`src/rtl/sobel_stream_ctrl_if.sv`:
```
// Pixel-stream handshake and window-status bundle for the Sobel sequencer.
// The master side drives pixel qualifiers. The slave side (the controller) reports
// line-buffer shifting, window validity and frame status.
interface sobel_stream_ctrl_if #(
    parameter int COORD_W = 11
);
    logic               en;
    logic               hsync;
    logic               vsync;
    logic               shift_en;
    logic               win_valid;
    logic [COORD_W-1:0] win_x;
    logic [COORD_W-1:0] win_y;
    logic               frame_done;
    logic               line_err;

    modport master (
        output en, hsync, vsync,
        input  shift_en, win_valid, win_x, win_y, frame_done, line_err
    );

    modport slave (
        input  en, hsync, vsync,
        output shift_en, win_valid, win_x, win_y, frame_done, line_err
    );
endinterface

```
`src/rtl/sobel_stream_ctrl.sv`:
```
// Sobel line-buffer / window sequencer.
// Tracks the row/column of every accepted pixel and gates line-buffer shifting.
// Launches a window token for each pixel that completes a 3x3 neighbourhood.
// Delays the token to match datapath latency, and reports end-of-frame and
// line-length errors.
module sobel_stream_ctrl #(
    parameter int FRAME_WIDTH  = 297,
    parameter int FRAME_HEIGHT = 240,
    parameter int COORD_W      = 11,
    parameter int LATENCY      = 1
) (
    input  logic               clk,
    input  logic               reset,
    sobel_stream_ctrl_if.slave bus
);
    typedef enum logic [1:0] {
        IDLE = 2'd0,
        FILL = 2'd1,
        RUN  = 2'd2,
        DONE = 2'd3
    } state_t;

    localparam logic [COORD_W-1:0] COL_LAST = COORD_W'(FRAME_WIDTH - 1);
    localparam logic [COORD_W-1:0] ROW_LAST = COORD_W'(FRAME_HEIGHT - 1);
    localparam logic [COORD_W-1:0] ONE      = COORD_W'(1);
    localparam logic [COORD_W-1:0] TWO      = COORD_W'(2);

    state_t             state;
    state_t             state_next;
    logic [COORD_W-1:0] col;
    logic [COORD_W-1:0] row;
    logic [COORD_W-1:0] col_next;
    logic [COORD_W-1:0] row_next;
    logic [COORD_W-1:0] pix_col;
    logic [COORD_W-1:0] pix_row;
    logic               accept;
    logic               line_break;
    logic               pix_last;
    logic               launch;
    logic               line_err_q;

    logic [LATENCY-1:0] pipe_valid;
    logic [LATENCY-1:0] pipe_last;
    logic [COORD_W-1:0] pipe_x [LATENCY];
    logic [COORD_W-1:0] pipe_y [LATENCY];

    // Decide whether this cycle's pixel is taken and which coordinates it really has
    always_comb begin
        accept     = 1'b0;
        line_break = 1'b0;
        pix_col    = col;
        pix_row    = row;
        if (bus.vsync) begin
            accept  = bus.en;
            pix_col = '0;
            pix_row = '0;
        end else begin
            accept = bus.en && (state == FILL || state == RUN);
            if (bus.hsync && col != '0) begin
                line_break = accept;
                pix_col    = '0;
                pix_row    = row + ONE;
            end
        end
        pix_last = accept && (pix_row == ROW_LAST) && (pix_col == COL_LAST);
        launch   = accept && (pix_row >= TWO) && (pix_col >= TWO);
    end

    // Advance the coordinate counters and choose the next sequencing state
    always_comb begin
        state_next = state;
        col_next   = col;
        row_next   = row;
        if (accept) begin
            if (pix_col == COL_LAST) begin
                col_next = '0;
                row_next = pix_row + ONE;
            end else begin
                col_next = pix_col + ONE;
                row_next = pix_row;
            end
        end else if (bus.vsync) begin
            col_next = '0;
            row_next = '0;
        end

        case (state)
            IDLE:    state_next = IDLE;
            FILL:    if (row_next >= TWO) state_next = RUN;
            RUN:     state_next = RUN;
            DONE:    state_next = IDLE;
            default: state_next = IDLE;
        endcase

        if (bus.vsync) begin
            state_next = FILL;
        end
        if (pix_last) begin
            state_next = DONE;
        end
    end

    // Sequencing state, counters and the per-frame sticky line error
    always_ff @(posedge clk or posedge reset) begin
        if (reset) begin
            state      <= IDLE;
            col        <= '0;
            row        <= '0;
            line_err_q <= 1'b0;
        end else begin
            state <= state_next;
            col   <= col_next;
            row   <= row_next;
            if (bus.vsync) begin
                line_err_q <= 1'b0;
            end else if (line_break) begin
                line_err_q <= 1'b1;
            end
        end
    end

    // Window token delay line; vsync drops tokens in flight, coordinates hold between tokens
    always_ff @(posedge clk or posedge reset) begin
        if (reset) begin
            pipe_valid <= '0;
            pipe_last  <= '0;
            for (int k = 0; k < LATENCY; k++) begin
                pipe_x[k] <= '0;
                pipe_y[k] <= '0;
            end
        end else begin
            if (bus.vsync) begin
                pipe_valid <= '0;
                pipe_last  <= '0;
            end else begin
                pipe_valid[0] <= launch;
                pipe_last[0]  <= launch && pix_last;
                for (int k = 1; k < LATENCY; k++) begin
                    pipe_valid[k] <= pipe_valid[k-1];
                    pipe_last[k]  <= pipe_last[k-1];
                end
            end
            if (launch && !bus.vsync) begin
                pipe_x[0] <= pix_col - ONE;
                pipe_y[0] <= pix_row - ONE;
            end
            for (int k = 1; k < LATENCY; k++) begin
                if (pipe_valid[k-1] && !bus.vsync) begin
                    pipe_x[k] <= pipe_x[k-1];
                    pipe_y[k] <= pipe_y[k-1];
                end
            end
        end
    end

    assign bus.shift_en   = accept;
    assign bus.win_valid  = pipe_valid[LATENCY-1];
    assign bus.frame_done = pipe_last[LATENCY-1];
    assign bus.win_x      = pipe_x[LATENCY-1];
    assign bus.win_y      = pipe_y[LATENCY-1];
    assign bus.line_err   = line_err_q;
endmodule

```
`src/flat_wrapper.sv`:
```
// flat-port wrapper written by rule: the top's interface ports become plain ports
module sobel_stream_ctrl_flat 
#(
    parameter int FRAME_WIDTH  = 297,
    parameter int FRAME_HEIGHT = 240,
    parameter int COORD_W      = 11,
    parameter int LATENCY      = 1
)
  (clk, reset, bus_en, bus_hsync, bus_vsync, bus_shift_en, bus_win_valid, bus_win_x, bus_win_y, bus_frame_done, bus_line_err);
  sobel_stream_ctrl_if #(.COORD_W(COORD_W)) bus_i ();
  input  logic clk;
  input  logic reset;
  input wire logic [$bits(bus_i.en)-1:0] bus_en;
  input wire logic [$bits(bus_i.hsync)-1:0] bus_hsync;
  input wire logic [$bits(bus_i.vsync)-1:0] bus_vsync;
  output wire logic [$bits(bus_i.shift_en)-1:0] bus_shift_en;
  output wire logic [$bits(bus_i.win_valid)-1:0] bus_win_valid;
  output wire logic [$bits(bus_i.win_x)-1:0] bus_win_x;
  output wire logic [$bits(bus_i.win_y)-1:0] bus_win_y;
  output wire logic [$bits(bus_i.frame_done)-1:0] bus_frame_done;
  output wire logic [$bits(bus_i.line_err)-1:0] bus_line_err;
  assign bus_i.en = bus_en;
  assign bus_i.hsync = bus_hsync;
  assign bus_i.vsync = bus_vsync;
  assign bus_shift_en = bus_i.shift_en;
  assign bus_win_valid = bus_i.win_valid;
  assign bus_win_x = bus_i.win_x;
  assign bus_win_y = bus_i.win_y;
  assign bus_frame_done = bus_i.frame_done;
  assign bus_line_err = bus_i.line_err;
  sobel_stream_ctrl #(.FRAME_WIDTH(FRAME_WIDTH), .FRAME_HEIGHT(FRAME_HEIGHT), .COORD_W(COORD_W), .LATENCY(LATENCY)) u_core (.clk(clk), .reset(reset), .bus(bus_i));
endmodule
```
`config.mk`:
```
export PLATFORM = ihp-sg13g2
export DESIGN_NAME = sobel_stream_ctrl_flat
export DESIGN_NICKNAME = d
export VERILOG_FILES = /design/src/rtl/sobel_stream_ctrl_if.sv /design/src/rtl/sobel_stream_ctrl.sv /design/src/flat_wrapper.sv
export SDC_FILE = /design/constraint.sdc
export NUM_CORES = 1
export LEC_CHECK = 0
export BUFFER_PORTS_ARGS = -buffer_cell sg13g2_buf_2
export CORE_ASPECT_RATIO = 1.2
export CORE_MARGIN = 25
export CORE_UTILIZATION = 45
export CTS_CLUSTER_SIZE = 8
export DETAILED_ROUTE_END_ITERATION = 6
export PLACE_DENSITY = 0.6
export SYNTH_ARGS = -nofsm -noshare
export SYNTH_HDL_FRONTEND = slang
export SYNTH_SLANG_ARGS = --single-unit
```
`constraint.sdc`:
```
create_clock -name clk -period 2.9 [get_ports clk]
set_clock_uncertainty 0.15 [all_clocks]
set_input_delay 0.145 -clock clk [delete_from_list [all_inputs] [get_ports clk]]
set_output_delay 0.145 -clock clk [all_outputs]
set_load 0.05 [all_outputs]
```
==> impl_results.md, run 1 <==
- Pleak: approximately 470 nW
- Share of cells above drive strength 1: 0.0925
- Post-synth top area share: 0.364
- CTS tree: done
- Max cap viols: 0
- Fillers: 860
- WL/cell: between 20 and 30 um
- Fin. max-slew vios: 0
- Synth unique cells: 31
- Max clock buf depth: 2
- Well tap count: 0
- R2R Setup Slk: roughly 0.29 ns
- Residual DRC: 0
- Global-route wire length before repair: around 22000 um
- Initial Util: 0.467
- Dpl hpwl: approximately 11000 um
- Most used DFF post-synth: dfrbpq_1
- Cell Pwr Density: 244 nW/um^2
- Antenna diodes: 0
- RSZ-0062 raised after global routing: false
- Cts bufs inserted: 9
- Internal power: 1.25 mW
- Final non-filler cell total: ~510
- Warnings from Yosys: 1
- IR drop worst, VDD: 2.53 mV
- CP Capture Type: flip-flop
- Sequential fraction of the synthesis area: 0.364
- Logic gate share of total power: 0.219
- Switching Fraction: 0.258
- Fmax: between 300 and 400 MHz
- Hold Crit Class: input port to async pin
- Ports: 31
- # resized after CTS: 0
- Critical Path Fanout Max: 8
- Slew headroom: 0.820
- Syn_nets: about 470
- Placer's final routability congestion estimate: 0.527
- Multi-input gate area: 3620 sq um
- Final Cycle Share: 0.899
- Die Footprint: 29300 sq um
- Setup CP Type: flip-flop to flip-flop
- # Post-CTS Setup Buffers: 0
- Req. time, crit path: roughly 2.9 ns
- FF+latch area: roughly 2400 sq um
- Worst-skew pair later-pin latency: 0.24 ns
- PortBufs: 30
- Setup-failing EPs final: 0
- Area grow syn2layout: 4.95%
- Area of the mapped netlist: ~6600 sq um
- Die Span Y: roughly 180 um
- Min Clock Period, post-route: roughly 2.6 ns
- Status: finished, final reports clean
- Worst-margin pin slew: about 0.45 ns
- Net Switching: 0.436 mW
- Initial antenna violation count: 0
- Die W: 161 um
- CP startpoint kind: flip-flop
- Average size of a mapped cell: between 10 and 15 sq um
- GRT Total Usage: 0.0641
- Leading post-synthesis cells by cell area: dfrbpq_1 (36%), mux2_1 (6.6%), nand2_1 (4.6%), o21ai_1 (4.1%), nor2_1 (4.1%)
- Vias/cell: between 6 and 7
- Post-synth top cells: dfrbpq_1 (49), nand2_1 (42), nor2_1 (37), buf_1 (32), o21ai_1 (30)
- # nets final: between 500 and 600
- Core box area: roughly 14000 sq um
- Max-fanout violation count: 0
- Yosys reg bits: 49
- Htree depth: 3
- Clk slew on worst S/H paths: 0.05 ns
- Tot Pwr: about 1.7 mW
- Arrival @ worst endpoint: between 2 and 3 ns
- Cell count after synthesis: approximately 460
- Setup TNS: 0 ns
- ANT nets after route: 0
- Yosys top cell by area: dfrbpq_1
- Rows: 34
- Final WL: ~14000 um
- Largest net degree at the start of global routing: 9
- CTS Sinks: between 40 and 50
- CTS Root Cell: buf_4
- Hold_buf cts: 1
- Seq pwr share: 0.614
- Clock power frac: 0.167
- Routed via count: 3451
- Vias in the first global route: around 3400
- Grt total ovfl: 0
- Post-Place Cells: 491
- Final hold vios: 0
- Iteration-0 DRC Markers: 238
- Most common cell in the netlist: dfrbpq_1
- First-pass DRT Iterations: 4
## flip-flops by register name (all words and copies together), names as in the netlist
name,flops
u_core.bus.frame_done,1
u_core.bus.line_err,1
u_core.bus.win_valid,1
u_core.bus.win_x,11
u_core.bus.win_y,11
u_core.col,11
u_core.row,11
u_core.state,2
## critical path, stage by stage, from the launching register on
cell and delay [ns]:
dfrbpq_1 0.26, nand3_1 0.31, nor3_1 0.21, nand3_1 0.28, a221oi_1 0.20, or2_1 0.13
nor3_1 0.06, nor4_2 0.32, buf_2 0.20, buf_1 0.18, mux2_1 0.20
## cell families after synthesis
kind of cell    after synthesis  synth area share
compound gates               89             0.142
xor+xnor                     13            0.0286
buf+inv                      70            0.0880
flops                        49             0.364
mux                          24            0.0660
simple gates                219             0.312
## layer usage
layer   routed length, um  vias up  global-route usage
Metal5                  0        -                   0
Metal4                546        0            0.000460
Metal3               6160       87               0.100
Metal2               7030     1611               0.163
Metal1                  -     1753                   -
## cell usage in the layout, fill, tap and decap left out
master         netlist  final
inv_1               21     28
xor2_1               6      6
o21ai_1             30     30
and4_1               2      2
nand2_1             42     42
buf_1               32     45
or3_1                3      3
xnor2_1              7      7
dlygate4sd3_1        0      1
or4_1                5      5
nand4_1             11     11
mux2_1              24     24
and3_1               7      7
nor4_1              11     11
nor4_2               6      6
nand2b_1            12     12
and2_1              15     15
a221oi_1            15     15
nand3_1             27     27
dfrbpq_1            49     49
a21o_1               9      9
nand3b_1             6      6
nor3_1              20     20
a22oi_1              9      9
nor2_2               1      1
buf_4                4      9
buf_2                9     31
nor2b_1              8      8
a21oi_1             26     26
nor2_1              37     37
or2_1                6      6
## metrics by stage
step | hold slack [ns] | util | cell area, sq um | setup WS (ns)
6_report | 0.0649 | 0.490 | 6930 | 0.293
5_1_grt | 0.0567 | 0.490 | 6930 | 0.0500
4_1_cts | 0.0575 | 0.490 | 6930 | 0.325
3_5_place_dp | 0.136 | 0.477 | 6740 | 0.345
3_3_place_gp | 0.131 | 0.477 | 6740 | 0.333
2_1_floorplan | 0.162 | - | 6600 | 0.886
## final timing paths
kind	start	end	cells past startpoint
max	u_core.row[1]	u_core.bus.win_y[10]	10
min	reset	u_core.bus.win_y[8]	2
max reg2reg	u_core.row[1]	u_core.bus.win_y[10]	10
min reg2reg	u_core.bus.line_err	u_core.bus.line_err	2
max in group asynchronous	reset	u_core.col[6]	4
min in group clk	bus_hsync	u_core.col[1]	4
## power by group through the flow
stage                     clock network (mW)  registers [mW]  logic (mW)
final                                  0.282            1.04       0.369
after global routing                   0.321            1.04       0.398
after CTS                              0.293            1.04       0.372
after detailed placement                   0            1.05       0.370
after global placement                     0            1.05       0.371
after floorplan                            0            1.15       0.165
## area by class of cell
class                           count  area share
Sequential cell                    49       0.347
Timing Repair Buffer               77      0.0901
Inverter                           21      0.0165
Clock buffer                        9      0.0189
Multi-Input combinational cell    345       0.523
Clock inverter                      7     0.00550
Power figures use the tool's default switching activity.
==> run 2: changes to the inputs <==
- PLACE_DENSITY: 0.6 -> not set
- SETUP_SLACK_MARGIN: not set -> 0.3
==> run 2 against run 1 <==
Worst hold slack got worse by 0.017 ns. Non-clock buffer count increased by 9. Critical path depth increased by 2. Cell count increased by 1.8%. Final area increased by 1.0%. Combinational power about the same. Routed wire length increased by 1.4%. Sequential power about the same. Critical path type unchanged. Highest routed layer unchanged.
==> impl_results.md, run 2 (same netlist as run 1, synthesis figures left out) <==
- Status: finished, final reports clean
- Crit path buf inv count: 4 (+2)
- DR WL Metal3: 6250 um (+1.4%)
- Hold Crit Class: input port to async pin
- Reg2reg path depth: 12 (+2)
- Final core utilization: 0.495 (+0.00488)
- Share of cells above drive strength 1: 0.0986 (+0.00613)
- GRT Total Usage: 0.0642 (+0.000134)
- CP Capture Type: flip-flop
- Global-route wire length before repair: 21900 um (+0.27%)
- Antenna diodes: 0 (unchanged)
- Iteration-0 DRC Markers: 213 (-11%)
- Initial antenna violation count: 0 (unchanged)
- Cts bufs inserted: 9 (unchanged)
- Worst-path cell chain: nor4_2 -> nand3_1 -> buf_2 -> buf_1 -> and2_1 -> a21o_1 -> a21oi_1 -> nor3_1 -> nor4_2 -> buf_2 -> buf_1 -> mux2_1
- Critical Path Fanout Max: 8 (unchanged)
- Pleak: 471 nW (-0.35%)
- CTS Root Cell: buf_4
- RSZ-0062 raised after global routing: false
- Worst-skew pair later-pin latency: 0.25 ns (about the same)
- Clk slew on worst S/H paths: 0.06 ns (about the same)
- IR drop worst, VDD: 3.00 mV (+19%)
- Final non-filler cell total: 517 (+1.8%)
- ANT nets after route: 0 (unchanged)
- Final Cycle Share: 0.837 (-0.0618)
- Largest net degree at the start of global routing: 9 (unchanged)
- WL Metal4: 745 um (+36%)
- CP startpoint kind: flip-flop
- Rows: 34 (unchanged)
- Initial Util: 0.467 (unchanged)
- Die W: 161 um (unchanged)
- FF-to-FF Start: u_core.col[9]
- Dpl hpwl: 10900 um (+0.98%)
- Fin. max-slew vios: 0 (unchanged)
- Fmax: 412 MHz (+7.4%)
- Setup-failing EPs final: 0 (unchanged)
- Vias in the first global route: 3473 (+2.4%)
- Final hold vios: 0 (unchanged)
- Vias/cell: 6.79 (-0.12%)
- PortBufs: 30 (unchanged)
- Post-Place Cells: 491 (unchanged)
- Max clock buf depth: 2 (unchanged)
- RR Endpoint: u_core.bus.win_x[6]
- Max-fanout violation count: 0 (unchanged)
- Most frequent cells in the layout: buf_1 (51), dfrbpq_1 (49), nand2_1 (42)
- Setup CP Type: flip-flop to flip-flop
- CP top delay family: simple AND/OR/NAND/NOR gates
- Delay of the slowest critical-path stage: 0.27 ns (-0.05 ns)
- Die Footprint: 29300 sq um (unchanged)
- Placer's final routability congestion estimate: 0.517 (-1.8%)
- Slowest stage cell, crit path: nor4_2
- Slew headroom: 0.832 (+0.0118)
- Min Clock Period, post-route: 2.43 ns (-0.179 ns)
- Max cap viols: 0 (unchanged)
- Final WL: 13900 um (+1.4%)
- # resized after CTS: 0 (unchanged)
- Grt total ovfl: 0 (unchanged)
- Routed via count: 3508 (+1.7%)
- Arrival @ worst endpoint: 2.40 ns (-0.18 ns)
- CTS Sinks: 49 (unchanged)
- Ports: 31 (unchanged)
- Req. time, crit path: 2.87 ns (about the same)
- Cell Pwr Density: 242 nW/um^2 (-0.59%)
- Core box area: 14100 sq um (unchanged)
- Metal2 WL: 6930 um (-1.4%)
- First-pass DRT Iterations: 4 (unchanged)
- Setup TNS: 0 ns (unchanged)
- R2R Setup Slk: 0.47 ns (+0.18 ns)
- CTS tree: done
- Area grow syn2layout: 5.99%
- Residual DRC: 0 (unchanged)
- # nets final: 517 (+1.8%)
- Die Span Y: 183 um (unchanged)
- Top routing layer used: Metal4
- Well tap count: 0 (unchanged)
- Htree depth: 3 (unchanged)
- Most common cell after layout, fill and taps aside: buf_1
- WL/cell: 26.9 um (-0.37%)
- Worst-margin pin slew: 0.421 ns (-0.0297 ns)
-- run 2: cell count changes in the layout (fill, tap and decap cells not counted) --
cell | previous run | this run
buf_2 | 31 | 34
buf_1 | 45 | 51
buf_4 | 9 | 10
dlygate4sd3_1 | 1 | 0
-- run 2: worst register-to-register path, stage by stage, from the launching register on --
cell and delay [ns]:
dfrbpq_1 0.25, nor4_2 0.27, nand3_1 0.23, buf_2 0.18, buf_1 0.15, and2_1 0.12, a21o_1 0.11, a21oi_1 0.09
nor3_1 0.06, nor4_2 0.17, buf_2 0.13, buf_1 0.20, mux2_1 0.20
-- run 2: cell type report --
type / instances / area (sq um)
flip-flops and latches: 49 / 2400
clock inverters: 7 / 38.1
inverters: 21 / 114
repair buffers: 86 / 693
fillers: 851 / 7130
multi-input cells: 345 / 3620
clock buffers: 9 / 131
-- run 2: power breakdown --
group	switching, mW	internal, mW
logic	0.248	0.121
clock network	0.167	0.122
registers	0.0266	1.01
-- run 2: what timing repair did --
item | 4_1_cts | 5_1_grt
endpoints found under the setup margin | 0 | 20
setup buffers | 0 | 10
hold buffers | 0 | 0
-- run 2: worst max path at each step --
stage,startpoint,endpoint,slack [ns],cells after the start
detailed placement,u_core.col[9],u_core.state[0],0.37,9
global placement,u_core.col[9],u_core.state[0],0.36,9
global route,u_core.col[9],u_core.bus.win_x[7],0.29,12
CTS,u_core.col[9],u_core.state[0],0.34,9
finish,u_core.col[9],u_core.bus.win_x[6],0.47,12
floorplan,u_core.row[1],u_core.bus.win_x[10],0.89,12
-- run 2: routing by layer --
layer,up-vias,GRT usage
Metal5,-,0
Metal4,0,0.00123
Metal3,121,0.0995
Metal2,1617,0.163
Metal1,1770,-
-- run 2: per-stage QoR --
step                power, mW  hold slack, ns  cell area, sq um  setup slack [ns]
floorplan                1.32           0.162              6600             0.886
global placement         1.42           0.131              6740             0.364
global route             1.76          0.0540              7000             0.291
CTS                      1.71          0.0521              6910             0.338
detailed placement       1.42           0.136              6740             0.374
finish                   1.70          0.0476              7000             0.472
